===== src/rtl/timer_sched_pkg.sv =====
// Shared encodings for the timer scheduler: command opcodes and channel mode.
package timer_pkg;

  typedef enum logic [1:0] {
    OP_NOP            = 2'b00,
    OP_START_ONESHOT  = 2'b01,
    OP_START_PERIODIC = 2'b10,
    OP_STOP           = 2'b11
  } op_e;

  typedef enum logic {
    MODE_ONESHOT  = 1'b0,
    MODE_PERIODIC = 1'b1
  } mode_e;

endpackage


===== src/rtl/timer_sched_if.sv =====
// Command/status bundle between the register front end and the timer scheduler.
interface timer_sched_if #(
  parameter int unsigned NCH   = 4,
  parameter int unsigned WIDTH = 32
);
  localparam int unsigned CW = $clog2(NCH);

  logic             en;
  logic             cmd_valid;
  logic [CW-1:0]    cmd_ch;
  logic [1:0]       cmd_op;
  logic [WIDTH-1:0] cmd_period;
  logic [NCH-1:0]   irq_clr;
  logic [WIDTH-1:0] now;
  logic [NCH-1:0]   active;
  logic [NCH-1:0]   pending;
  logic             irq;

  modport master (
    output en, cmd_valid, cmd_ch, cmd_op, cmd_period, irq_clr,
    input  now, active, pending, irq
  );

  modport slave (
    input  en, cmd_valid, cmd_ch, cmd_op, cmd_period, irq_clr,
    output now, active, pending, irq
  );
endinterface


===== src/rtl/timer_sched_cmp.sv =====
// Wrap-safe expiry test: a deadline has passed when (now - deadline) is non-negative.
module timer_cmp #(
  parameter int unsigned WIDTH = 32
) (
  input  logic [WIDTH-1:0] now_i,
  input  logic [WIDTH-1:0] deadline_i,
  input  logic             active_i,
  output logic             expired_o
);
  logic [WIDTH-1:0] diff;

  assign diff      = now_i - deadline_i;
  assign expired_o = active_i & ~diff[WIDTH-1];
endmodule


===== src/rtl/timer_sched.sv =====
// Multi-channel timer scheduler: one time base, one comparator scanned round-robin
// over per-channel deadline/period/mode state.
module timer_sched
  import timer_pkg::*;
#(
  parameter int unsigned NCH   = 4,
  parameter int unsigned WIDTH = 32
) (
  input  logic          clk,
  input  logic          rst,
  timer_sched_if.slave  bus
);
  localparam int unsigned CW = $clog2(NCH);

  logic [WIDTH-1:0] now_q, now_d;
  logic [CW-1:0]    ptr_q, ptr_d;
  logic [WIDTH-1:0] deadline_q [NCH];
  logic [WIDTH-1:0] deadline_d [NCH];
  logic [WIDTH-1:0] period_q   [NCH];
  logic [WIDTH-1:0] period_d   [NCH];
  mode_e            mode_q     [NCH];
  mode_e            mode_d     [NCH];
  logic [NCH-1:0]   active_q, active_d;
  logic [NCH-1:0]   pending_q, pending_d;

  logic [WIDTH-1:0] p_eff;
  logic             expired;
  logic             cmd_hit;
  op_e              op;

  assign op      = op_e'(bus.cmd_op);
  assign cmd_hit = bus.cmd_valid && (op != OP_NOP) && (bus.cmd_ch == ptr_q);

  always_comb begin
    p_eff          = bus.cmd_period;
    p_eff[WIDTH-1] = 1'b0;
    if (p_eff == '0) p_eff = WIDTH'(1);
  end

  timer_cmp #(.WIDTH(WIDTH)) u_cmp (
    .now_i      (now_q),
    .deadline_i (deadline_q[ptr_q]),
    .active_i   (active_q[ptr_q]),
    .expired_o  (expired)
  );

  // Scan result applied first so a command to the scanned channel overrides it.
  always_comb begin
    now_d      = now_q + WIDTH'(bus.en);
    ptr_d      = ptr_q + CW'(1);
    deadline_d = deadline_q;
    period_d   = period_q;
    mode_d     = mode_q;
    active_d   = active_q;
    pending_d  = pending_q & ~bus.irq_clr;

    if (expired && !cmd_hit) begin
      pending_d[ptr_q] = 1'b1;
      if (mode_q[ptr_q] == MODE_PERIODIC)
        deadline_d[ptr_q] = deadline_q[ptr_q] + period_q[ptr_q];
      else
        active_d[ptr_q] = 1'b0;
    end

    if (bus.cmd_valid) begin
      case (op)
        OP_START_ONESHOT, OP_START_PERIODIC: begin
          deadline_d[bus.cmd_ch] = now_q + p_eff;
          period_d[bus.cmd_ch]   = p_eff;
          mode_d[bus.cmd_ch]     = (op == OP_START_PERIODIC) ? MODE_PERIODIC : MODE_ONESHOT;
          active_d[bus.cmd_ch]   = 1'b1;
        end
        OP_STOP: active_d[bus.cmd_ch] = 1'b0;
        default: ;
      endcase
    end
  end

  always_ff @(posedge clk or posedge rst) begin
    if (rst) begin
      now_q     <= '0;
      ptr_q     <= '0;
      active_q  <= '0;
      pending_q <= '0;
      for (int unsigned i = 0; i < NCH; i++) begin
        deadline_q[i] <= '0;
        period_q[i]   <= '0;
        mode_q[i]     <= MODE_ONESHOT;
      end
    end else begin
      now_q      <= now_d;
      ptr_q      <= ptr_d;
      active_q   <= active_d;
      pending_q  <= pending_d;
      deadline_q <= deadline_d;
      period_q   <= period_d;
      mode_q     <= mode_d;
    end
  end

  assign bus.now     = now_q;
  assign bus.active  = active_q;
  assign bus.pending = pending_q;
  assign bus.irq     = |pending_q;
endmodule


===== src/flat_wrapper.sv =====
// flat-port wrapper written by rule: the top's interface ports become plain ports
module timer_sched_flat import timer_pkg::*;
#(
  parameter int unsigned NCH   = 4,
  parameter int unsigned WIDTH = 32
)
  (clk, rst, bus_en, bus_cmd_valid, bus_cmd_ch, bus_cmd_op, bus_cmd_period, bus_irq_clr, bus_now, bus_active, bus_pending, bus_irq);
  timer_sched_if #(.NCH(NCH), .WIDTH(WIDTH)) bus_i ();
  input  logic clk;
  input  logic rst;
  input wire logic [$bits(bus_i.en)-1:0] bus_en;
  input wire logic [$bits(bus_i.cmd_valid)-1:0] bus_cmd_valid;
  input wire logic [$bits(bus_i.cmd_ch)-1:0] bus_cmd_ch;
  input wire logic [$bits(bus_i.cmd_op)-1:0] bus_cmd_op;
  input wire logic [$bits(bus_i.cmd_period)-1:0] bus_cmd_period;
  input wire logic [$bits(bus_i.irq_clr)-1:0] bus_irq_clr;
  output wire logic [$bits(bus_i.now)-1:0] bus_now;
  output wire logic [$bits(bus_i.active)-1:0] bus_active;
  output wire logic [$bits(bus_i.pending)-1:0] bus_pending;
  output wire logic [$bits(bus_i.irq)-1:0] bus_irq;
  assign bus_i.en = bus_en;
  assign bus_i.cmd_valid = bus_cmd_valid;
  assign bus_i.cmd_ch = bus_cmd_ch;
  assign bus_i.cmd_op = bus_cmd_op;
  assign bus_i.cmd_period = bus_cmd_period;
  assign bus_i.irq_clr = bus_irq_clr;
  assign bus_now = bus_i.now;
  assign bus_active = bus_i.active;
  assign bus_pending = bus_i.pending;
  assign bus_irq = bus_i.irq;
  timer_sched #(.NCH(NCH), .WIDTH(WIDTH)) u_core (.clk(clk), .rst(rst), .bus(bus_i));
endmodule

===== config.mk =====
export PLATFORM = ihp-sg13g2
export DESIGN_NAME = timer_sched_flat
export DESIGN_NICKNAME = d
export VERILOG_FILES = /design/src/rtl/timer_sched_pkg.sv /design/src/rtl/timer_sched_if.sv /design/src/rtl/timer_sched_cmp.sv /design/src/rtl/timer_sched.sv /design/src/flat_wrapper.sv
export SDC_FILE = /design/constraint.sdc
export NUM_CORES = 1
export LEC_CHECK = 0
export ABC_CLOCK_PERIOD_IN_PS = 7000
export BUFFER_PORTS_ARGS = -buffer_cell sg13g2_buf_2
export CAP_MARGIN = 30
export CORE_MARGIN = 25
export CORE_UTILIZATION = 40
export DETAILED_ROUTE_END_ITERATION = 10
export GPL_TIMING_DRIVEN = 1
export PLACE_DENSITY_LB_ADDON = 0.3
export REMOVE_ABC_BUFFERS = 1
export SLEW_MARGIN = 10
export SYNTH_ARGS = -nofsm -noshare
export SYNTH_HDL_FRONTEND = slang
export SYNTH_SLANG_ARGS = --single-unit

===== constraint.sdc =====
create_clock -name clk -period 7 [get_ports clk]
set_clock_uncertainty 0.1 [all_clocks]
set_input_delay 0.7 -clock clk [delete_from_list [all_inputs] [get_ports clk]]
set_output_delay 0.7 -clock clk [all_outputs]
set_load 0.02 [all_outputs]

===== ihp-sg13g2_excerpts/config.mk =====
# From ihp-sg13g2/config.mk (excerpt)
# A value set with ?= is a default, which the design's own settings replace.
export DONT_USE_CELLS += \
sg13g2_lgcp_1 \
sg13g2_sighold \
sg13g2_slgcp_1 \
sg13g2_dfrbp_2
export IO_PLACER_V ?= Metal2
export IO_PLACER_H ?= Metal3
export CORE_MARGIN ?= 17.5
export PLACE_DENSITY ?= 0.65
export MIN_ROUTING_LAYER    ?= Metal2
export MAX_ROUTING_LAYER    ?= Metal5

===== ihp-sg13g2_excerpts/tech.lef =====
# From ihp-sg13g2/lef/sg13g2_tech.lef (excerpt)
LAYER Metal2
  TYPE ROUTING ;
  DIRECTION VERTICAL ;
  PITCH 0.48 ;
  WIDTH 0.20 ;
END Metal2
LAYER Metal3
  TYPE ROUTING ;
  DIRECTION HORIZONTAL ;
  PITCH 0.42 ;
  WIDTH 0.20 ;
END Metal3
LAYER Metal4
  TYPE ROUTING ;
  DIRECTION VERTICAL ;
  PITCH 0.48 ;
  WIDTH 0.20 ;
END Metal4
LAYER Metal5
  TYPE ROUTING ;
  DIRECTION HORIZONTAL ;
  PITCH 0.42 ;
  WIDTH 0.20 ;
END Metal5
# From ihp-sg13g2/lef/sg13g2_stdcell.lef (excerpt)
SITE CoreSite
  CLASS CORE ;
  SIZE 0.48 BY 3.78 ;
END CoreSite

===== ihp-sg13g2_excerpts/setRC.tcl =====
# From ihp-sg13g2/setRC.tcl (excerpt)
# kohm/um and pF/um, for estimates until the routed wires are extracted.
set_layer_rc -layer Metal2 -resistance 2.53519E-03 -capacitance 1.69121E-04
set_layer_rc -layer Metal3 -resistance 1.54329E-03 -capacitance 1.82832E-04
set_layer_rc -layer Metal4 -resistance 6.31424E-04 -capacitance 1.66454E-04
set_layer_rc -layer Metal5 -resistance 6.84051E-04 -capacitance 8.57431E-05
set_wire_rc -signal -resistance 2.07259E-03 -capacitance 1.73072E-04
set_wire_rc -clock -resistance 2.48603E-03 -capacitance 1.44812E-04

===== ihp-sg13g2_excerpts/cells.lib =====
/* An excerpt, not the whole library; the values are those that the flow read. It holds, for a
   selection of cell families, the type with the most total area after synthesis of run 1. Some
   cells of the worst setup path after layout of run 1 are included. Some of that path's arcs have
   their delay table, with only the index points near the path's slews and loads. Everything else is
   left out. */
/* ihp-sg13g2/lib/sg13g2_stdcell_typ_1p20V_25C.lib */
library (sg13g2_stdcell_typ_1p20V_25C) {
  delay_model : table_lookup;
  capacitive_load_unit (1,pf);
  leakage_power_unit : "1pW";
  time_unit : "1ns";
  voltage_unit : "1V";
  input_threshold_pct_fall : 50;
  input_threshold_pct_rise : 50;
  nom_temperature : 25;
  nom_voltage : 1.2;
  output_threshold_pct_fall : 50;
  output_threshold_pct_rise : 50;
  slew_lower_threshold_pct_fall : 20;
  slew_lower_threshold_pct_rise : 20;
  slew_upper_threshold_pct_fall : 80;
  slew_upper_threshold_pct_rise : 80;
  operating_conditions (sg13g2_stdcell_typ_1p20V_25C) {
    process : 1;
    temperature : 25;
    voltage : 1.2;
  }
  lu_table_template (TIMING_DELAY_7x7ds1) {
    variable_1 : input_net_transition;
    variable_2 : total_output_net_capacitance;
  }
  cell (sg13g2_and2_1) {
    area : 9.072;
    pin (X) {
      direction : "output";
      function : "(A*B)";
      timing () {
        related_pin : "A";
        timing_sense : positive_unate;
        timing_type : combinational;
        cell_rise (TIMING_DELAY_7x7ds1) {
          index_1 ("0.174, 0.3294, 0.6408");
          index_2 ("0.001, 0.0234, 0.039");
          values ( \
            "0.119611, 0.190195, 0.234048", \
            "0.149466, 0.222967, 0.266575", \
            "0.189275, 0.270038, 0.31354" \
          );
        }
      }
    }
    pin (A) {
      direction : "input";
      capacitance : 0.00254256;
      rise_capacitance : 0.00254437;
      fall_capacitance : 0.00254074;
    }
    pin (B) {
      direction : "input";
      capacitance : 0.00253612;
      rise_capacitance : 0.0025895;
      fall_capacitance : 0.00248274;
    }
  }
  cell (sg13g2_buf_1) {
    area : 7.2576;
    cell_leakage_power : 110.317;
    pin (X) {
      direction : "output";
      function : "A";
      timing () {
        related_pin : "A";
        timing_sense : positive_unate;
        timing_type : combinational;
        cell_rise (TIMING_DELAY_7x7ds1) {
          index_1 ("0.0966, 0.174, 0.3294");
          index_2 ("0.0234, 0.039, 0.0648, 0.108");
          values ( \
            "0.149228, 0.192875, 0.26469, 0.385024", \
            "0.170779, 0.214343, 0.286279, 0.406452", \
            "0.202704, 0.246186, 0.317797, 0.437829" \
          );
        }
      }
    }
    pin (A) {
      direction : "input";
      capacitance : 0.00226339;
      rise_capacitance : 0.00229273;
      fall_capacitance : 0.00223405;
    }
  }
  cell (sg13g2_dfrbpq_1) {
    area : 48.9888;
    cell_leakage_power : 510.516;
    pin (Q) {
      direction : "output";
      function : "IQ";
    }
    pin (CLK) {
      direction : "input";
      capacitance : 0.00276968;
      rise_capacitance : 0.00296935;
      fall_capacitance : 0.00253673;
    }
    pin (D) {
      direction : "input";
      capacitance : 0.00141962;
      rise_capacitance : 0.00140953;
      fall_capacitance : 0.00142972;
    }
    pin (RESET_B) {
      direction : "input";
      capacitance : 0.00508666;
      rise_capacitance : 0.00509659;
      fall_capacitance : 0.00507838;
    }
    ff (IQ,IQN) {
      clear : "RESET_B'";
      clocked_on : "CLK";
      next_state : "D";
    }
  }
  cell (sg13g2_inv_1) {
    area : 5.4432;
    pin (Y) {
      direction : "output";
      function : "!(A)";
      timing () {
        related_pin : "A";
        timing_sense : negative_unate;
        timing_type : combinational;
        cell_rise (TIMING_DELAY_7x7ds1) {
          index_1 ("0.0186, 0.0966, 0.174");
          index_2 ("0.001, 0.0234, 0.039");
          values ( \
            "0.0205647, 0.0848969, 0.128137", \
            "0.0398334, 0.127379, 0.172342", \
            "0.0494593, 0.16103, 0.211237" \
          );
        }
      }
    }
    pin (A) {
      direction : "input";
      capacitance : 0.00286745;
      rise_capacitance : 0.0029192;
      fall_capacitance : 0.00281571;
    }
  }
  cell (sg13g2_mux4_1) {
    area : 38.1024;
    cell_leakage_power : 464.975;
    pin (X) {
      direction : "output";
      function : "(A0*(!S0*!S1))+(A1*(S0*!S1))+(A2*(!S0*S1))+(A3*(S0*S1))";
    }
    pin (A0) {
      direction : "input";
      capacitance : 0.0027824;
      rise_capacitance : 0.00282588;
      fall_capacitance : 0.00273892;
    }
    pin (A1) {
      direction : "input";
      capacitance : 0.00275974;
      rise_capacitance : 0.00280055;
      fall_capacitance : 0.00271894;
    }
    pin (A2) {
      direction : "input";
      capacitance : 0.00278105;
      rise_capacitance : 0.0028228;
      fall_capacitance : 0.0027393;
    }
    pin (A3) {
      direction : "input";
      capacitance : 0.00284281;
      rise_capacitance : 0.00288339;
      fall_capacitance : 0.00280222;
    }
    pin (S0) {
      direction : "input";
      capacitance : 0.00824878;
      rise_capacitance : 0.00983066;
      fall_capacitance : 0.0066669;
    }
    pin (S1) {
      direction : "input";
      capacitance : 0.00501805;
      rise_capacitance : 0.0050733;
      fall_capacitance : 0.0049628;
    }
  }
  cell (sg13g2_nand4_1) {
    area : 10.8864;
    pin (Y) {
      direction : "output";
      function : "!(A*B*C*D)";
      timing () {
        related_pin : "D";
        timing_sense : negative_unate;
        timing_type : combinational;
        cell_fall (TIMING_DELAY_7x7ds1) {
          index_1 ("0.0966, 0.174");
          index_2 ("0.001, 0.0234");
          values ( \
            "0.108794, 0.289985", \
            "0.1265, 0.313436" \
          );
        }
      }
    }
    pin (A) {
      direction : "input";
      capacitance : 0.00287103;
      rise_capacitance : 0.00290247;
      fall_capacitance : 0.00283958;
    }
    pin (B) {
      direction : "input";
      capacitance : 0.00301034;
      rise_capacitance : 0.00310698;
      fall_capacitance : 0.00291369;
    }
    pin (C) {
      direction : "input";
      capacitance : 0.00302907;
      rise_capacitance : 0.00313842;
      fall_capacitance : 0.00291972;
    }
    pin (D) {
      direction : "input";
      capacitance : 0.00299934;
      rise_capacitance : 0.00312127;
      fall_capacitance : 0.00287742;
    }
  }
  cell (sg13g2_nor2_1) {
    area : 7.2576;
    pin (Y) {
      direction : "output";
      function : "!(A+B)";
      timing () {
        related_pin : "A";
        timing_sense : negative_unate;
        timing_type : combinational;
        cell_fall (TIMING_DELAY_7x7ds1) {
          index_1 ("0.3294, 0.6408");
          index_2 ("0.001, 0.0234");
          values ( \
            "0.0866908, 0.21205", \
            "0.113926, 0.290583" \
          );
        }
      }
    }
    pin (A) {
      direction : "input";
      capacitance : 0.00304068;
      rise_capacitance : 0.00301218;
      fall_capacitance : 0.00306918;
    }
    pin (B) {
      direction : "input";
      capacitance : 0.00291906;
      rise_capacitance : 0.00299277;
      fall_capacitance : 0.00284534;
    }
  }
  cell (sg13g2_o21ai_1) {
    area : 9.072;
    cell_leakage_power : 126.64;
    pin (Y) {
      direction : "output";
      function : "!((A1+A2)*B1)";
      timing () {
        related_pin : "A1";
        timing_sense : negative_unate;
        timing_type : combinational;
        cell_fall (TIMING_DELAY_7x7ds1) {
          index_1 ("0.174, 0.3294");
          index_2 ("0.001, 0.0234");
          values ( \
            "0.089886, 0.206298", \
            "0.11147, 0.254549" \
          );
        }
      }
    }
    pin (A1) {
      direction : "input";
      capacitance : 0.00337155;
      rise_capacitance : 0.00346418;
      fall_capacitance : 0.00327892;
    }
    pin (A2) {
      direction : "input";
      capacitance : 0.0033406;
      rise_capacitance : 0.00352754;
      fall_capacitance : 0.00315366;
    }
    pin (B1) {
      direction : "input";
      capacitance : 0.00320963;
      rise_capacitance : 0.00329962;
      fall_capacitance : 0.00311964;
    }
  }
  cell (sg13g2_xnor2_1) {
    area : 14.5152;
    cell_leakage_power : 194.767;
    pin (Y) {
      direction : "output";
      function : "!(A^B)";
    }
    pin (A) {
      direction : "input";
      capacitance : 0.00562179;
      rise_capacitance : 0.00565498;
      fall_capacitance : 0.0055886;
    }
    pin (B) {
      direction : "input";
      capacitance : 0.00508831;
      rise_capacitance : 0.00510961;
      fall_capacitance : 0.00506701;
    }
  }
}

Word level (Yosys, flattened, before mapping). Index checks and enable logic that the tools add are counted.

$add $sub $neg: 5. $lt $le $gt $ge: 8. Eq/ne operators: 4. Multiplexer cells: 36. Bitwise operators: 12. Reductions and logical operators: 13.

Operator list (number): 128-bit two-way mux (4); 128-bit bitwise mux (3); 32-bit two-way mux (6); 32-bit binary-select mux with 2-bit select (2); 32-bit demux with 2-bit select (2); 32-bit adder (2); 32-bit by 1-bit adder with 32-bit output (1); 32-bit subtractor (1); 31-bit zero test (1); 31-bit two-way mux (1); 4-bit two-way mux (4); 4-bit AND (3); 4-bit NOT (3); 4-bit bitwise OR (2); 4-bit case mux with 2 select lines (1); 1-bit logical AND (7); 1-bit two-way mux (7); 1-bit demux with 2-bit select (3); 3-bit greater-or-equal comparator (second input constant) (2); 2-bit by 3-bit less-than comparator with 1-bit output (second input constant) (2); 3-bit by 1-bit less-than comparator with 1-bit output (second input constant) (2); 2-bit NOT with 3-bit output (2); 1-bit binary-select mux with 2-bit select (2); 4-bit bitwise mux (1); other kinds (12) (14).

Bits in registers: 302. Output and inout port bits: 41.

Depth between registers and ports, before layout. Gate-level depths: netlist of run 1.

Depth in word-level cells: 12. Mapped depth: 24. Mapped depth without buffers: 15.

Cells and area by module. From an unflattened synthesis of run 1, not the netlist that was laid out.

Cells, all modules: 1800. Area, all modules: 32159.5 um^2.

Modules (own cells, without submodules): timer_sched (times used 1, cells an instance 1676, area each 30933.0 um^2, seq. area each 14598.7 um^2); timer_cmp (times used 1, cells an instance 124, area each 1226.5 um^2, seq. area each 0.0 um^2).

Least setup slack after synthesis of run 1. No wires, ideal clock.

Path type: input -> register. From: in bus_en. To: reg u_core.now_q[31], in the netlist u_core.bus.now[31]. Arrival time: 2.912 ns. Data required time: 6.776 ns. Path slack: 3.864 ns. Stages: 20. Buffers on the path: 5. Path through: nand3_1 > buf_2 > nor4_2 > and4_1 > buf_2 > nand3_1 > nor2_2 > and4_1 > buf_2 > nand3_1 > nor2_2 > nand3_1 > nor2_2 > nand3_1 > buf_2 > nor3_2 > and3_1 > buf_2 > nand3_1 > xnor2_1.

Longest elaborated chain between the ends: 1.

Ends and longest elaborated chain: start: declaration (RTL line flat_wrapper.sv:11) `input wire logic [$bits(bus_i.en)-1:0] bus_en;`; 32-bit by 1-bit adder with 32-bit output (RTL line timer_sched.sv:49) `now_d = now_q + WIDTH'(bus.en);`; via u_core.now_d[31] (RTL line timer_sched.sv:15) `logic [WIDTH-1:0] now_q, now_d;`; end signal: assignment (RTL line timer_sched.sv:91) `now_q <= now_d;`; end: declaration (RTL line timer_sched.sv:15).

The timed path passes the listed nets, and every way through them passes these cells. A chain may end at the register's enable or synchronous reset.

Final worst setup path of run 1.
From: reg u_core.ptr_q[1]. To: reg u_core.deadline_q[97] (netlist name).

Longest elaborated chain between the ends: 12. Elaborated cells between the ends (all ways): 31.

Ends and longest elaborated chain: start: declaration (RTL line timer_sched.sv:16) `logic [CW-1:0] ptr_q, ptr_d;`; start signal: assignment (RTL line timer_sched.sv:92) `ptr_q <= ptr_d;`; 2-bit NOT with 3-bit output (not written as such) (RTL line timer_sched.sv:42, timer_sched.sv:59, timer_sched.sv:60); 32-bit binary-select mux with 2-bit select (RTL line timer_sched.sv:42, timer_sched.sv:60); 32-bit two-way mux (not written as such) (2 in a row) (RTL line timer_sched.sv:42, timer_sched.sv:60); 32-bit subtractor (RTL line timer_sched_cmp.sv:12) `assign diff = now_i - deadline_i;`; 1-bit NOT (RTL line timer_sched_cmp.sv:13) `assign expired_o = active_i & ~diff[WIDTH-1];`; 1-bit AND (RTL line timer_sched_cmp.sv:13); 1-bit logical AND (RTL line timer_sched.sv:57) `if (expired && !cmd_hit) begin`; 128-bit two-way mux (*) (RTL line timer_sched.sv:57); 128-bit bitwise mux (RTL line timer_sched.sv:68) `deadline_d[bus.cmd_ch] = now_q + p_eff;`; 128-bit two-way mux (RTL line timer_sched.sv:66) `case (op)`; 128-bit two-way mux (*) (RTL line timer_sched.sv:65) `if (bus.cmd_valid) begin`; end signal: assignment (RTL line timer_sched.sv:95) `deadline_q <= deadline_d;`; end: declaration (RTL line timer_sched.sv:17) `logic [WIDTH-1:0] deadline_q [NCH];`.

Every way passes the cells marked *; elsewhere a longest branch is shown, timed or not. The select of a mux whose other input is x is not followed.

Use of the excerpt's cells after synthesis of run 1.
Instances and area: dfrbpq_1 (number 298, area of all instances 14598.7 um^2); mux4_1 (number 64, area of all instances 2438.6 um^2); xnor2_1 (number 126, area of all instances 1828.9 um^2); o21ai_1 (number 178, area of all instances 1614.8 um^2); buf_1 (number 159, area of all instances 1154.0 um^2); nor2_1 (number 119, area of all instances 863.7 um^2); inv_1 (number 95, area of all instances 517.1 um^2); and2_1 (number 36, area of all instances 326.6 um^2); nand4_1 (number 17, area of all instances 185.1 um^2); other types (27) (number 784, area of all instances 9060.7 um^2); total (number 1876, area of all instances 32588.0 um^2).

Slew, load and delay along the final worst setup path of run 1. Extracted parasitics: loads include the wires, and delays are computed at the effective capacitance, not at the whole load.

Path type: register -> register. Launch clock arrival: 0.2694 ns.

Arc by arc: dfrbpq_1 (pins CLK to Q, edges rise to rise, wire delay to the input 0.0000 ns, input slew 0.0260 ns, fanout 6, load capacitance 0.0582 pF, cell delay 0.3208 ns); buf_1 (pins A to X, edges rise to rise, wire delay to the input 0.0020 ns, input slew 0.2401 ns, fanout 8, load capacitance 0.0792 pF, cell delay 0.3369 ns); buf_1 (pins A to X, edges rise to rise, wire delay to the input 0.0026 ns, input slew 0.3261 ns, fanout 8, load capacitance 0.0882 pF, cell delay 0.3815 ns); mux4_1 (pins S0 to X, edges rise to rise, wire delay to the input 0.0013 ns, input slew 0.3619 ns, fanout 5, load capacitance 0.0286 pF, cell delay 0.3398 ns); a22oi_1 (pins A2 to Y, edges rise to fall, wire delay to the input 0.0006 ns, input slew 0.1338 ns, fanout 2, load capacitance 0.0102 pF, cell delay 0.1329 ns); o21ai_1 (pins A1 to Y, edges fall to rise, wire delay to the input 0.0001 ns, input slew 0.0940 ns, fanout 2, load capacitance 0.0086 pF, cell delay 0.1490 ns); nand4_1 (pins D to Y, edges rise to fall, wire delay to the input 0.0001 ns, input slew 0.1201 ns, fanout 1, load capacitance 0.0038 pF, cell delay 0.1372 ns); a21o_1 (pins A2 to X, edges fall to fall, wire delay to the input 0.0000 ns, input slew 0.0921 ns, fanout 1, load capacitance 0.0103 pF, cell delay 0.1569 ns); a221oi_1 (pins A2 to Y, edges fall to rise, wire delay to the input 0.0002 ns, input slew 0.0478 ns, fanout 2, load capacitance 0.0094 pF, cell delay 0.2046 ns); o21ai_1 (pins A1 to Y, edges rise to fall, wire delay to the input 0.0001 ns, input slew 0.1808 ns, fanout 1, load capacitance 0.0031 pF, cell delay 0.1018 ns); a21o_1 (pins A2 to X, edges fall to fall, wire delay to the input 0.0000 ns, input slew 0.0608 ns, fanout 1, load capacitance 0.0253 pF, cell delay 0.1862 ns); a221oi_1 (pins A2 to Y, edges fall to rise, wire delay to the input 0.0010 ns, input slew 0.0903 ns, fanout 6, load capacitance 0.0414 pF, cell delay 0.5049 ns); nor2_1 (pins A to Y, edges rise to fall, wire delay to the input 0.0012 ns, input slew 0.5633 ns, fanout 1, load capacitance 0.0038 pF, cell delay 0.1275 ns); a21oi_1 (pins B1 to Y, edges fall to rise, wire delay to the input 0.0000 ns, input slew 0.0990 ns, fanout 4, load capacitance 0.0303 pF, cell delay 0.2543 ns); and2_1 (pins A to X, edges rise to rise, wire delay to the input 0.0002 ns, input slew 0.2788 ns, fanout 6, load capacitance 0.0365 pF, cell delay 0.2485 ns); buf_1 (pins A to X, edges rise to rise, wire delay to the input 0.0008 ns, input slew 0.1564 ns, fanout 6, load capacitance 0.0340 pF, cell delay 0.1947 ns); buf_1 (pins A to X, edges rise to rise, wire delay to the input 0.0013 ns, input slew 0.1445 ns, fanout 8, load capacitance 0.0574 pF, cell delay 0.2566 ns); buf_1 (pins A to X, edges rise to rise, wire delay to the input 0.0003 ns, input slew 0.2380 ns, fanout 6, load capacitance 0.0310 pF, cell delay 0.2048 ns); buf_1 (pins A to X, edges rise to rise, wire delay to the input 0.0002 ns, input slew 0.1331 ns, fanout 6, load capacitance 0.0413 pF, cell delay 0.2090 ns); a221oi_1 (pins B1 to Y, edges rise to fall, wire delay to the input 0.0007 ns, input slew 0.1736 ns, fanout 1, load capacitance 0.0058 pF, cell delay 0.1237 ns); inv_1 (pins A to Y, edges fall to rise, wire delay to the input 0.0001 ns, input slew 0.1107 ns, fanout 1, load capacitance 0.0027 pF, cell delay 0.0487 ns).

Arrival time: 4.9028 ns. Data required time: 7.0482 ns. Path slack: 2.1454 ns.

==> results of run 1 <==
## layer usage
metal | vias to the layer above | track usage | share of wire
Metal1 | 6962 | - | -
Metal2 | 6802 | 0.193 | 0.50
Metal3 | 322 | 0.139 | 0.47
Metal4 | 12 | 0.000189 | 0.027
Metal5 | - | 0.000183 | 0.00096
## power breakdown
group / switching [mW] / total (mW) / internal, mW
Sequential: 0.202 / 3.23 / 3.02
Clock: 0.531 / 1.57 / 1.04
Combinational: 0.890 / 1.55 / 0.665
## worst min-delay path by stage
stage                     depth (start not counted)                     end  slack [ns]
after floorplan                                   2  u_core.deadline_q[110]        0.16
after CTS                                         2  u_core.deadline_q[110]        0.18
final                                             2     u_core.period_q[83]        0.18
after global routing                              2  u_core.deadline_q[110]        0.20
after detailed placement                          2  u_core.deadline_q[110]        0.17
after global placement                            2   u_core.deadline_q[46]        0.17
## stage by stage
step,hold WS [ns],utilization,setup slack (ns),instance area (µm²),cells
floorplan,0.160,-,0.966,30600,1648
global placement,0.170,0.404,2.16,32600,1906
detailed placement,0.174,0.404,2.17,32600,1906
CTS,0.180,0.432,2.14,34900,1956
global route,0.197,0.432,1.78,34900,1956
finish,0.181,0.432,2.15,34900,1956
## tightest hold or removal path: cells and delay by family, from the launching register on
family | cells | cell delay (ns)
AO/OA/AOI/OAI | 1 | 0.04
flip-flops | 1 | 0.17
AND/OR/NAND/NOR | 1 | 0.03
## synthesized netlist by cell type, types with 50 or more instances
| cell | instances | area [µm²] |
|---|---|---|
| dfrbpq_1 | 298 | 14600 |
| buf_1 | 159 | 1150 |
| nand2_1 | 124 | 900 |
| a21oi_1 | 76 | 689 |
| a221oi_1 | 58 | 842 |
| mux4_1 | 64 | 2440 |
| a22oi_1 | 60 | 651 |
| mux2_1 | 99 | 1800 |
| o21ai_1 | 178 | 1610 |
| xnor2_1 | 126 | 1830 |
| nor2_1 | 119 | 864 |
| buf_2 | 51 | 463 |
| a21o_1 | 50 | 635 |
| inv_1 | 95 | 517 |
## sequential cells by signal, summed over array words and instances (netlist names)
signal / cells
u_core.deadline_q: 128
u_core.period_q: 124
u_core.bus.now: 32
u_core.bus.active: 4
u_core.bus.pending: 4
u_core.mode_q: 4
u_core.ptr_q: 2
## area by class of cell
type | count | area (µm²) | area share
Clock buffer | 50 | 2270 | 0.0650
Inverter | 95 | 517 | 0.0148
Multi-Input combinational cell | 1255 | 15500 | 0.444
Sequential cell | 298 | 14600 | 0.418
Timing Repair Buffer | 258 | 2020 | 0.0580
## cells by family after synthesis
logic type             synth area share
AND/OR/NAND/NOR                   0.134
AO/OA/AOI/OAI                     0.136
buffers and inverters            0.0768
flip-flops                        0.448
XOR/XNOR                         0.0748
multiplexers                      0.130
==> results.toml, run 1 <==
[synth]
ys_seq_area_frac = 0.448
ys_seq_elements = 298
ys_warn_count = 1
syn_area_um2 = 32600
ys_types = 36
synthFlopType = "dfrbpq_1"
syn_inst = 1876
syn-mean-instance-area_um2 = 17.4

[critical_path]
r2r_end = "u_core.deadline_q[97]"
path_max_fanout = 8
path_class = "reg -> reg"
slowest_stage = "a221oi_1"
max_stage_delay_ns = 0.50
r2r_setup_slack_ns = 2.15
cp-end-kind = "register"
cp_cell_sequence = "buf_1, buf_1, mux4_1, a22oi_1, o21ai_1, nand4_1, a21o_1, a221oi_1, o21ai_1, a21o_1, a221oi_1, nor2_1, a21oi_1, and2_1, buf_1, buf_1, buf_1, buf_1, a221oi_1, inv_1"
startpoint_type = "register"
crit_cells = 20
cp.required_ns = 7.05
worstPathArrival_ns = 4.90
path_buf_inv = 7
ff2ff_path_depth = 20
crit-reg2reg-launch = "u_core.ptr_q[1]"
cp-endpoint = "u_core.deadline_q[97]"
cpLargestDelayFamily = "compound AO/OA/AOI/OAI gates"
crit_top_cell = "buf_1"
worstSetupStartpoint = "u_core.ptr_q[1]"

[grt]
grt_pass1_wl_um = 107000
first_global_vias = 14400
grt_max_degree = 9
antenna_found_initial = 0
overflow = 0
gr-usage-all-layers = 0.0817

[clocking]
htreeDepth = 3
cts_hold_buf = 0
clk_latency_ns = 0.27
cts_buffer_depth = 3
cts_buffers = 47
post_cts_resized = 0
postCtsSetupBuffers = 0
clock_sinks = 298
root_buffer = "buf_16"
cts_tree = "done"
clk_pin_slew_ns = 0.03

[final_layout]
fillers = 4783
layout_common_cells = "dfrbpq_1, o21ai_1, buf_1"
final_common_cell = "dfrbpq_1"
drive_gt1_frac = 0.0731
antenna_cells = 0
final_nets = 1999
synthToLayoutAreaGrowth_pct = 7.08

[worst_hold_path]
min_path_type = "reg -> reg"
hold_start = "u_core.period_q[83]"

[floorplan]
start_util = 0.404
nWellTaps = 0
dieArea_um2 = 113000
boundaryPins = 85
core.rowCount = 75
die_h_um = 335
die_w_um = 335
core_um2 = 80700

[detailed_routing]
viasPerCell = 7.21
route.metal4.wl_um = 1940
routed_wl_um = 71200
ant_nets = 0
metal2_length_um = 35800
first_pass_iters = 5
avgRoutedWirePerCell_um = 36.4
drc = 0
wl_metal3_um = 33400
vias = 14100
drt_iter0_drc = 986

[placement]
dp_hpwl_um = 54800
place_congestion = 0.493
port_buffers = 83

[sta]
drv_fanout = 0
hold_violations = 0
setup_tns_ns = 0
relSlewSlack = 0.743
tightest_slew_ns = 0.645
finalSetupViolations = 0
rsz0062_at_grt = "false"
finalMaxSlewViolations = 0
finalCritPeriodShare = 0.694
period_minus_slack_ns = 4.85
fmax_mhz = 206

[power]
total_power_mw = 6.35
leakagePower_nw = 3080
peakVddDrop_mv = 4.71
p_per_area_nw_per_um2 = 182

[job]
drv_cap = 0

[outcome]
outcome = "finished clean"
Note: power is estimated with default switching activity, not from simulation.
==> inputs of run 2 (changes only) <==
Settings changed: ABC_CLOCK_PERIOD_IN_PS 7000 to 4490.
Clock period 7 ns to 4.49 ns, I/O delays scaled along.
==> run 2 against run 1 <==
Net effect:
- global-route usage rose by 0.063 points
- cell area rose by 0.68%
- sequential power rose by 56%
- first-iteration DRC count fell by 9.9%
- clock power rose by 57%
- critical endpoint is now u_core.deadline_q[103]
- largest power group unchanged
==> results.toml, run 2 (synthesis results as in run 1) <==
[critical_path]
ff2ff_path_depth = 17
cp.required_ns = 4.54
crit_top_cell = "nor2_1"
cp_cell_sequence = "buf_2, buf_4, mux4_1, nand2b_1, nor2b_1, nand4_1, nor2_1, nand4_1, a21oi_1, a221oi_1, xnor2_1, nor2_1, nand3_1, nor2_1, buf_2, a221oi_1, inv_1"
worstPathArrival_ns = 4.18
slowest_stage = "dfrbpq_1"
path_class = "reg -> reg"
cp-end-kind = "register"
path_max_fanout = 8
max_stage_delay_ns = 0.40
r2r_setup_slack_ns = 0.36
startpoint_type = "register"

[sta]
rsz0062_at_grt = "false"
relSlewSlack = 0.709
drv_fanout = 0
finalCritPeriodShare = 0.919
hold_violations = 0
finalMaxSlewViolations = 0
tightest_slew_ns = 0.730
fmax_mhz = 242
finalSetupViolations = 0
period_minus_slack_ns = 4.13

[placement]
dp_hpwl_um = 55300
place_inst = 1926
placed_cell_area_um2 = 32900
port_buffers = 83
place_congestion = 0.495

[clocking]
cts_buffer_depth = 3
htreeDepth = 3
cts_hold_buf = 0
clk_latency_ns = 0.27
clock_sinks = 298
root_buffer = "buf_16"
cts_buffers = 47
clk_pin_slew_ns = 0.03
post_cts_resized = 0
postCtsSetupBuffers = 0
cts_tree = "done"

[power]
pwr-share-seq = 0.507
leakagePower_nw = 3070
p_comb_frac = 0.245
peakVddDrop_mv = 11.5
swShare = 0.256
p_clk_frac = 0.248
p_per_area_nw_per_um2 = 282
p_int_mw = 7.37
power.switching_mw = 2.54

[final_layout]
drive_gt1_frac = 0.0840
top_register = "u_core.deadline_q"
synthToLayoutAreaGrowth_pct = 7.81
final_common_cell = "dfrbpq_1"
final_area_um2 = 35100
instances_no_fill = 1976
post-route-util = 0.435
largest_reg_flops = 128
antenna_cells = 0
final_nets = 2019
layout_common_cells = "dfrbpq_1, o21ai_1, buf_1"

[worst_hold_path]
hold_depth = 2
min_path_type = "reg -> reg"

[grt]
grt_max_degree = 9
grt_pass1_wl_um = 108000
antenna_found_initial = 0
first_global_vias = 14600
gr-usage-all-layers = 0.0824
overflow = 0

[floorplan]
die_w_um = 335
start_util = 0.404
core_um2 = 80700
boundaryPins = 85
core.rowCount = 75
dieArea_um2 = 113000
die_h_um = 335
nWellTaps = 0

[detailed_routing]
viasPerCell = 7.13
avgRoutedWirePerCell_um = 36.4
vias = 14100
first_pass_iters = 5
drt_iter0_drc = 888
routed_wl_um = 72000
drc = 0
ant_nets = 0

[outcome]
outcome = "finished clean"

[job]
drv_cap = 0
-- run 2: cell types whose count changed in the layout (fill, tap and decap cells not counted), sizes merged --
cell / before / now
buf: 308 / 328
-- run 2: power groups by stage --
stage               clock, mW  combinational [mW]  sequential, mW
global placement            0                2.34            5.03
detailed placement          0                2.39            5.05
finish                   2.46                2.43            5.03
global route             2.56                2.67            5.09
CTS                      2.47                2.40            5.03
floorplan                   0                1.78            5.04
-- run 2: layout make-up --
type	count	area, µm²
fillers	4747	45600
repair buffers	278	2260
inverters	95	517
multi-input cells	1255	15500
flip-flops and latches	298	14600
clock buffers	50	2270
-- run 2: path summary, 6_finish.rpt --
path	from	end
setup / recovery	u_core.ptr_q[1]	u_core.deadline_q[103]
hold / removal	u_core.period_q[47]	u_core.period_q[47]
setup reg to reg	u_core.ptr_q[1]	u_core.deadline_q[103]
hold reg to reg	u_core.period_q[47]	u_core.period_q[47]
max in group asynchronous	rst	u_core.period_q[1]
min in group asynchronous	rst	u_core.deadline_q[10]
-- run 2: metrics by stage --
step	hold slack, ns	power [mW]	setup TNS, ns	setup WS (ns)
5_1_grt	0.165	10.3	0	0.102
3_3_place_gp	0.172	7.37	0	0.457
6_report	0.183	9.92	0	0.365
2_1_floorplan	0.160	6.82	-395.08	-1.29
3_5_place_dp	0.176	7.44	0	0.370
4_1_cts	0.162	9.90	0	0.353
-- run 2: metal layers --
metal,part of all wire,vias to the layer above,wire length (µm),GRT usage
Metal5,0,-,0,0
Metal2,0.49,6777,35500,0.191
Metal1,-,6999,-,-
Metal4,0.035,0,2510,0.00257
Metal3,0.47,320,33900,0.141
-- run 2: critical path: cells and delay by family, from the launching register on --
family                 cells  cell delay (ns)
AO/OA/AOI/OAI              3             0.66
XOR/XNOR                   1             0.19
buffers and inverters      4             0.79
flip-flops                 1             0.40
multiplexers               1             0.33
AND/OR/NAND/NOR            8             1.52
==> inputs of run 3 (changes only) <==
Settings changed: ABC_AREA from default to 1, PLACE_DENSITY from default to 0.67, PLACE_DENSITY_LB_ADDON 0.3 to default.
==> run 3 against run 2 <==
Net effect:
- worst setup slack better by 0.13 ns
- first-iteration DRC count down 7.0%
- cell count up 27%
- non-clock buffer count up 5
- combinational power down 6%
- flip-flop and latch count unchanged
- clock-buffer cell count unchanged
- global-route usage about the same
- fmax up 3.4%
- routed wire length down 0.17%
- sequential power down 2%
- clock power about the same
- largest cell class unchanged
- largest power group unchanged
- highest routed layer is now Metal5
==> results.toml, run 3 <==
[floorplan]
boundaryPins = 85
core_um2 = 80800
start_util = 0.404
dieArea_um2 = 113000
die_w_um = 336
nWellTaps = 0
die_h_um = 336
core.rowCount = 75

[synth]
ys_types = 36
yosysTopAreaCell = "dfrbpq_1"
ys_warn_count = 1
synthMostInstantiatedCell = "nand2_1"
ys_seq_area_frac = 0.447
synth_area_leaders = "dfrbpq_1, nand2_1, nand3_1, nor2_1, a21oi_1"
synth_top_cell_area_share = 0.447
syn_area_um2 = 32700
syn_inst = 2355
synthFlopType = "dfrbpq_1"
syn-mean-instance-area_um2 = 13.9
ys_seq_elements = 298
netlist_top_cells_count = "nand2_1, dfrbpq_1, nor2_1, nand3_1, inv_1"

[detailed_routing]
first_pass_iters = 5
routed_wl_um = 71800
vias = 15900
viasPerCell = 6.33
drc = 0
drt_iter0_drc = 826
avgRoutedWirePerCell_um = 28.6
ant_nets = 0

[power]
p_per_area_nw_per_um2 = 274
total_power_mw = 9.68
leakagePower_nw = 3030
peakVddDrop_mv = 8.38

[final_layout]
antenna_cells = 0
largest_reg_flops = 128
synthToLayoutAreaGrowth_pct = 8.12
fillers = 4945
final_common_cell = "nand2_1"
layout_common_cells = "nand2_1, dfrbpq_1, nor2_1"
final_nets = 2556
top_register = "u_core.deadline_q"
final_area_um2 = 35300
drive_gt1_frac = 0.104

[placement]
dp_slack_ns = 0.414
placed_cell_area_um2 = 33100
dp_hpwl_um = 55900
port_buffers = 83
place_congestion = 0.495

[sta]
relSlewSlack = 0.699
hold_violations = 0
setup_slack_ns = 0.499
period_minus_slack_ns = 3.99
finalCritPeriodShare = 0.889
drv_fanout = 0
tightest_slew_ns = 0.754
fmax_mhz = 251
rsz0062_at_grt = "false"
finalMaxSlewViolations = 0
finalSetupViolations = 0

[critical_path]
slowest_stage = "dfrbpq_1"
worstPathArrival_ns = 4.01
crit_top_cell = "buf_1"
path_class = "reg -> reg"
cp.required_ns = 4.51
cp_cell_sequence = "buf_1, nand2_2, inv_2, buf_2, buf_1, buf_1, nand2_1, and3_1, nand2_1, nand4_1, nor4_1, and2_1, nand2_1, nand4_1, xnor2_1, nand3_1, nor2_1, nor2_2, buf_1, a221oi_1"
cpLargestDelayFamily = "simple AND/OR/NAND/NOR gates"
path_buf_inv = 6
startpoint_type = "register"
max_stage_delay_ns = 0.31
cp-end-kind = "register"
path_max_fanout = 8

[outcome]
outcome = "finished clean"

[grt]
use_metal3 = 0.136
metal4_usage = 0.00121
overflow = 0
gr-usage-all-layers = 0.0821
grt_pass1_wl_um = 110000
antenna_found_initial = 0
grt-busiest-layer = "Metal2"
first_global_vias = 16000
use_metal2 = 0.197
grt_max_degree = 9

[clocking]
clk_pin_slew_ns = 0.03
cts_buffer_depth = 3
htreeDepth = 3
root_buffer = "buf_16"
cts_hold_buf = 0
clk_latency_ns = 0.27
cts_tree = "done"
clock_sinks = 298
cts_buffers = 47

[job]
drv_cap = 0

[worst_hold_path]
min_path_type = "reg -> reg"
[run 3: cell types whose count changed in the layout (fill, tap and decap cells not counted), moves of 45 or more]
cell,delta
xnor2_1,-66
nand2_1,+511
inv_1,+66
o21ai_1,-68
a21oi_1,+45
nand3_1,+154
mux2_1,-95
nor2_1,+76
a21o_1,-49
nand2_2,+49
mux4_1,-64
[run 3: final timing paths]
path	end	startpoint	cells after the start	slack [ns]
min in group asynchronous	u_core.period_q[113]	rst	3	0.70
hold reg to reg	u_core.period_q[101]	u_core.period_q[101]	2	0.19
setup reg to reg	u_core.deadline_q[77]	u_core.ptr_q[1]	20	0.50
setup / recovery	u_core.deadline_q[77]	u_core.ptr_q[1]	20	0.50
hold / removal	u_core.period_q[101]	u_core.period_q[101]	2	0.19
max in group asynchronous	u_core.deadline_q[34]	rst	7	2.52
[run 3: kinds of logic after synthesis]
family	after synthesis	share of synthesized area
buffers and inverters	350	0.0913
xor gates and xnor gates	80	0.0355
muxes	4	0.00222
and+or+nand+nor	1284	0.322
DFF	298	0.447
AOI/OAI and AO/OA	339	0.103
[run 3: area by class of cell]
type                    count  area [µm²]  share of cell area
multi-input cells        1707       15100               0.427
inverters                 175        1020              0.0288
flip-flops and latches    298       14600               0.413
clock buffers              50        2270              0.0642
repair buffers            283        2350              0.0665
[run 3: power breakdown]
group / internal (mW) / switching, mW / total (mW)
Combinational: 0.916 / 1.37 / 2.29
Sequential: 4.64 / 0.295 / 4.93
Clock: 1.62 / 0.832 / 2.45
[run 3: metrics by stage]
stage	cells	utilization	hold WS (ns)	TNS (ns)
4_1_cts	2513	0.437	0.167	0
2_1_floorplan	2180	-	0.168	-395.44
6_report	2513	0.437	0.187	0
3_3_place_gp	2463	0.409	0.178	0
5_1_grt	2513	0.437	0.168	0
3_5_place_dp	2463	0.409	0.183	0
[run 3: routing by layer]
layer   routed length (µm)  share of wire  up-vias
Metal1                   -              -     8107
Metal2               37000           0.51     7427
Metal3               32400           0.45      366
Metal4                2460          0.034        4
Metal5                  26        0.00036        -
[run 3: tightest hold or removal path, delay by kind of cell (launching register included)]
kind | cells | cell delay, ns
flops | 1 | 0.17
simple gates | 1 | 0.04
compound gates | 1 | 0.04
[run 3: what timing repair did]
| item | CTS | global route |
|---|---|---|
| setup endpoints to repair | 0 | 2 |
| gates resized for setup | 0 | 1 |
| setup buffers | 0 | 0 |
